`config.mk`:
```
export PLATFORM = ihp-sg13g2
export DESIGN_NAME = janela_amostras
export DESIGN_NICKNAME = d
export VERILOG_FILES = /design/src/rtl/janela_amostras.sv
export SDC_FILE = /design/constraint.sdc
export NUM_CORES = 1
export LEC_CHECK = 0
export BUFFER_PORTS_ARGS = -buffer_cell sg13g2_buf_2
export CORE_ASPECT_RATIO = 0.7
export CORE_MARGIN = 20
export CORE_UTILIZATION = 40
export CTS_CLUSTER_DIAMETER = 60
export DETAILED_ROUTE_END_ITERATION = 7
export SYNTH_ARGS = -nofsm -noshare
export SYNTH_HDL_FRONTEND = slang
export SYNTH_SLANG_ARGS = --single-unit
```
`constraint.sdc`:
```
create_clock -name clock -period 2.8 [get_ports clock]
set_clock_uncertainty 0.05 [all_clocks]
set_input_delay 0.56 -clock clock [delete_from_list [all_inputs] [get_ports clock]]
set_output_delay 0.56 -clock clock [all_outputs]
set_load 0.005 [all_outputs]
```
`src/rtl/janela_amostras.sv`:
```
// janela_amostras: builds a 7-tap sliding window over a line of unsigned pixels.
// Pixels beyond either line edge repeat the nearest edge pixel. One window is
// produced per input pixel, with in3 holding the centre pixel.
module janela_amostras #(
  parameter int DATA_WIDTH = 8
) (
  input  logic                         clock,
  input  logic                         reset,
  input  logic                         enable,
  input  logic                         in_valid,
  output logic                         in_ready,
  input  logic        [DATA_WIDTH-1:0] in_data,
  input  logic                         line_last,
  output logic                         out_valid,
  output logic signed [DATA_WIDTH+1:0] in0,
  output logic signed [DATA_WIDTH+1:0] in1,
  output logic signed [DATA_WIDTH+1:0] in2,
  output logic signed [DATA_WIDTH+1:0] in3,
  output logic signed [DATA_WIDTH+1:0] in4,
  output logic signed [DATA_WIDTH+1:0] in5,
  output logic signed [DATA_WIDTH+1:0] in6
);

  typedef enum logic [1:0] {
    IDLE,
    RUN,
    FLUSH
  } state_t;

  state_t                state_q, state_d;
  logic [DATA_WIDTH-1:0] sr_q [7];
  logic [DATA_WIDTH-1:0] sr_d [7];
  logic [1:0]            shcnt_q, shcnt_d;
  logic [1:0]            flcnt_q, flcnt_d;
  logic                  out_valid_q, out_valid_d;
  logic                  accept;
  logic                  shift;

  assign in_ready = enable & (state_q != FLUSH);
  assign accept   = in_valid & in_ready;

  // The taps are the shift register itself, zero-extended so the sign bit stays clear.
  assign in0 = {2'b00, sr_q[0]};
  assign in1 = {2'b00, sr_q[1]};
  assign in2 = {2'b00, sr_q[2]};
  assign in3 = {2'b00, sr_q[3]};
  assign in4 = {2'b00, sr_q[4]};
  assign in5 = {2'b00, sr_q[5]};
  assign in6 = {2'b00, sr_q[6]};
  assign out_valid = out_valid_q;

  // Next-state logic: load on first pixel, shift on later pixels, replicate last pixel while flushing.
  always_comb begin
    state_d     = state_q;
    sr_d        = sr_q;
    shcnt_d     = shcnt_q;
    flcnt_d     = flcnt_q;
    shift       = 1'b0;
    out_valid_d = 1'b0;

    unique case (state_q)
      IDLE: begin
        if (accept) begin
          for (int unsigned i = 0; i < 7; i++) sr_d[i] = in_data;
          shcnt_d = '0;
          flcnt_d = '0;
          state_d = line_last ? FLUSH : RUN;
        end
      end
      RUN: begin
        if (accept) begin
          for (int unsigned i = 0; i < 6; i++) sr_d[i] = sr_q[i+1];
          sr_d[6] = in_data;
          shift   = 1'b1;
          if (line_last) begin
            flcnt_d = '0;
            state_d = FLUSH;
          end
        end
      end
      FLUSH: begin
        if (enable) begin
          for (int unsigned i = 0; i < 6; i++) sr_d[i] = sr_q[i+1];
          sr_d[6] = sr_q[6];
          shift   = 1'b1;
          if (flcnt_q == 2'd2) begin
            flcnt_d = '0;
            state_d = IDLE;
          end else begin
            flcnt_d = flcnt_q + 2'd1;
          end
        end
      end
      default: state_d = IDLE;
    endcase

    if (shift) begin
      shcnt_d     = (shcnt_q == 2'd3) ? 2'd3 : shcnt_q + 2'd1;
      out_valid_d = (shcnt_d == 2'd3);
    end
  end

  // State, window and counter registers with synchronous reset.
  always_ff @(posedge clock) begin
    if (reset) begin
      state_q     <= IDLE;
      shcnt_q     <= '0;
      flcnt_q     <= '0;
      out_valid_q <= 1'b0;
      for (int unsigned i = 0; i < 7; i++) sr_q[i] <= '0;
    end else begin
      state_q     <= state_d;
      shcnt_q     <= shcnt_d;
      flcnt_q     <= flcnt_d;
      out_valid_q <= out_valid_d;
      sr_q        <= sr_d;
    end
  end

endmodule
```
==> results.ini <==
[status]
status = finished, violations left
violations = fanout limit

[synthesis]
ys_ff_latch = 63
yosys_warnings = 1
muxShareOfSynthArea_pct = 0.278
syn_inst = 375
ys.flop_type = dfrbpq_1
avgSynthCellArea_um2 = 17.4
synth_comb_area_leader = simple AND/OR/NAND/NOR gates
synth_xor_area_share_pct = 0.222
synth_seq_area_share_pct = 47.3
synth_area_um2 = 6530
yosys.area_share.simple_pct = 32.1
synth-compound-area-share_pct = 9.44
yosysUniqueCellTypes = 30

[power]
sequentialPowerShare_pct = 48.0
peakVddDrop_mv = 5.04
clockPowerShare_pct = 42.6
combPwrFrac_pct = 9.4
p_int_mw = 2.26
switching_power_mw = 0.503
p_leak_nw = 514
switching_share_pct = 18.2
power_density_nw_per_um2 = 343

[layout]
nNetsFinal = 539
num_antenna_cells = 0
fin_area_um2 = 8050
layout-drive-gt1-share_pct = 33.0
area_delta_synth_final_pct = 23.3
fillers = 897

[setup_path]
path_class = primary input to flip-flop
crit_fanout = 8
r2r_start = state_q[0]$_SDFFE_PP0P_
crit_path_end_kind = flip-flop
path_cells = buf_2 > nor2b_1 > o21ai_1 > buf_2 > buf_2 > nor3_2 > nor2_1
critPathLaunch = in_valid
worstPathArrival_ns = 1.66
start_kind = primary input
cpMostUsedCell = buf_2
slowest_delay_ns = 0.35
cp_slowest_cell = o21ai_1
cp.required_ns = 2.92

[die]
die_x_um = 193
io_pins = 85
die_h_um = 147
start_util_pct = 42.1
n_tap_cell = 0
dieArea_um2 = 28300
core-area_um2 = 15500
std_cell_rows = 27

[timing]
maxSlewHeadroom_pct = 83.1
worst_slew_pin_slew_ns = 0.424
drv_slew = 0
finalCritPeriodShare_pct = 55.1
setup-tns-final_ns = 0
setup_viol = 0
drv_fanout = 1
clock.fmax_ghz = 0.648
fin_crit_ns = 1.54
rsz0062_at_grt = false
hold_viol = 0

[global_routing]
grtUsageTotal_pct = 6.27
grt-ovfl-total = 0
antenna_found_initial = 0
grt_max_degree = 17
grt_pass1_vias = 3021
grt_pass1_wl_um = 19700

[placement]
place.gp.congestion = 0.527
dp_hpwl_um = 10200
dpl_cell_area_um2 = 7300
port_buffers = 70

[routing]
wl_um = 12800
drt_iter0_markers = 103
dr.pass1.iters = 4
drc_errors = 0
wirelength_metal2_um = 6340
vias_per_cell = 5.18
antenna_left = 0
wl_metal4_um = 89
vias = 2722
wl_metal3_um = 6380
wl_per_cell_um = 24.4

[clock_network]
clock_path_buffers = 2
cts_tree = done
post_cts_resized = 0
ctsHoldBuffers = 0
htreeDepth = 4
cts.clk_slew.worst_paths_ns = 0.03
clock_sinks = 63
cts_made_buffers = 17
clockRootBuffer = buf_8
insertion_delay_ns = 0.29
cts_setup_buffers = 0

[job]
max_cap_violations = 0

[min_path]
hold_start = shcnt_q[1]$_SDFFE_PP0P_
hold_class = flip-flop to flip-flop

==> sequential cells by signal, indices dropped and copies added (netlist names) <==
name and cells:
shcnt_q 2, in0 8, in3 8, in4 8, flcnt_q 2, out_valid 1
in5 8, in1 8, in6 8, state_q 2, in2 8
==> critical path: cells and delay by family <==
family / cells / cell delay [ns]
buffers and inverters: 3 / 0.52
and+or+nand+nor: 3 / 0.23
AOI/OAI and AO/OA: 1 / 0.35
==> layout make-up <==
| cell class | count | area (um^2) | area share (%) |
|---|---|---|---|
| clock buffers | 17 | 749 | 9.30 |
| clock inverters | 1 | 5.44 | 0.0676 |
| inverters | 2 | 10.9 | 0.135 |
| multi-input cells | 260 | 2750 | 34.1 |
| flip-flops and latches | 63 | 3090 | 38.3 |
| tie cells | 77 | 559 | 6.94 |
| repair buffers | 105 | 896 | 11.1 |
==> placed cells by master, fill, tap and decap left out, drive strengths merged, types with 2 or more instances in the layout <==
cell type	instances
nand3	2
nor2b	50
o21ai	51
nand3b	2
nand2b	6
inv	3
nor3	48
a21oi	15
dfrbpq	63
tiehi	63
nand2	18
tielo	14
nor2	52
and2	8
buf	122
==> power groups by stage <==
stage	sequential [mW]	combinational [mW]	clock, mW
after floorplan	1.33	0.216	0
final	1.33	0.261	1.18
after global placement	1.34	0.258	0
after global routing	1.33	0.290	1.23
after CTS	1.33	0.263	1.20
after detailed placement	1.34	0.262	0
==> final timing paths <==
| path | to | slack [ns] | depth (start not counted) |
|---|---|---|---|
| min | out_valid$_SDFF_PP0_ | 0.25 | 1 |
| max | in3[0]$_SDFFE_PP0P_ | 1.26 | 7 |
| min reg2reg | out_valid$_SDFF_PP0_ | 0.25 | 1 |
| max reg2reg | in2[6]$_SDFFE_PP0P_ | 1.27 | 6 |
==> cells by family after synthesis <==
kind of cell,after synthesis
buf+inv,50
compound gates,67
xor+xnor,1
flops,63
simple gates,191
other cells,2
mux,1
==> cell usage after synthesis, types with 4 or more instances <==
| cell type | number | area [um^2] |
|---|---|---|
| buf_2 | 7 | 63.5 |
| buf_8 | 15 | 354 |
| buf_1 | 21 | 152 |
| nand2b_1 | 6 | 54.4 |
| nand2_1 | 18 | 131 |
| nor2_2 | 32 | 348 |
| o21ai_1 | 51 | 463 |
| and2_1 | 8 | 72.6 |
| nor3_2 | 48 | 784 |
| nor2b_1 | 49 | 445 |
| buf_4 | 4 | 58.1 |
| nor2_1 | 20 | 145 |
| dfrbpq_1 | 63 | 3090 |
| a21oi_1 | 14 | 127 |
==> per-stage QoR <==
stage / std cells / setup slack [ns] / power (mW) / util [%] / hold slack, ns
floorplan: 450 / 1.40 / 1.54 / - / 0.220
global placement: 507 / 1.01 / 1.59 / 47.0 / 0.242
detailed placement: 507 / 0.947 / 1.60 / 47.0 / 0.250
CTS: 525 / 1.26 / 2.79 / 51.9 / 0.254
global route: 525 / 1.13 / 2.85 / 51.9 / 0.268
finish: 525 / 1.26 / 2.77 / 51.9 / 0.253
==> per-layer routing <==
metal | share of wire [%] | GRT usage (%)
Metal2 | 50 | 13.6
Metal4 | 0.69 | 0
Metal5 | 0 | 0
Metal3 | 50 | 11.6
Power figures use the tool's default switching activity.
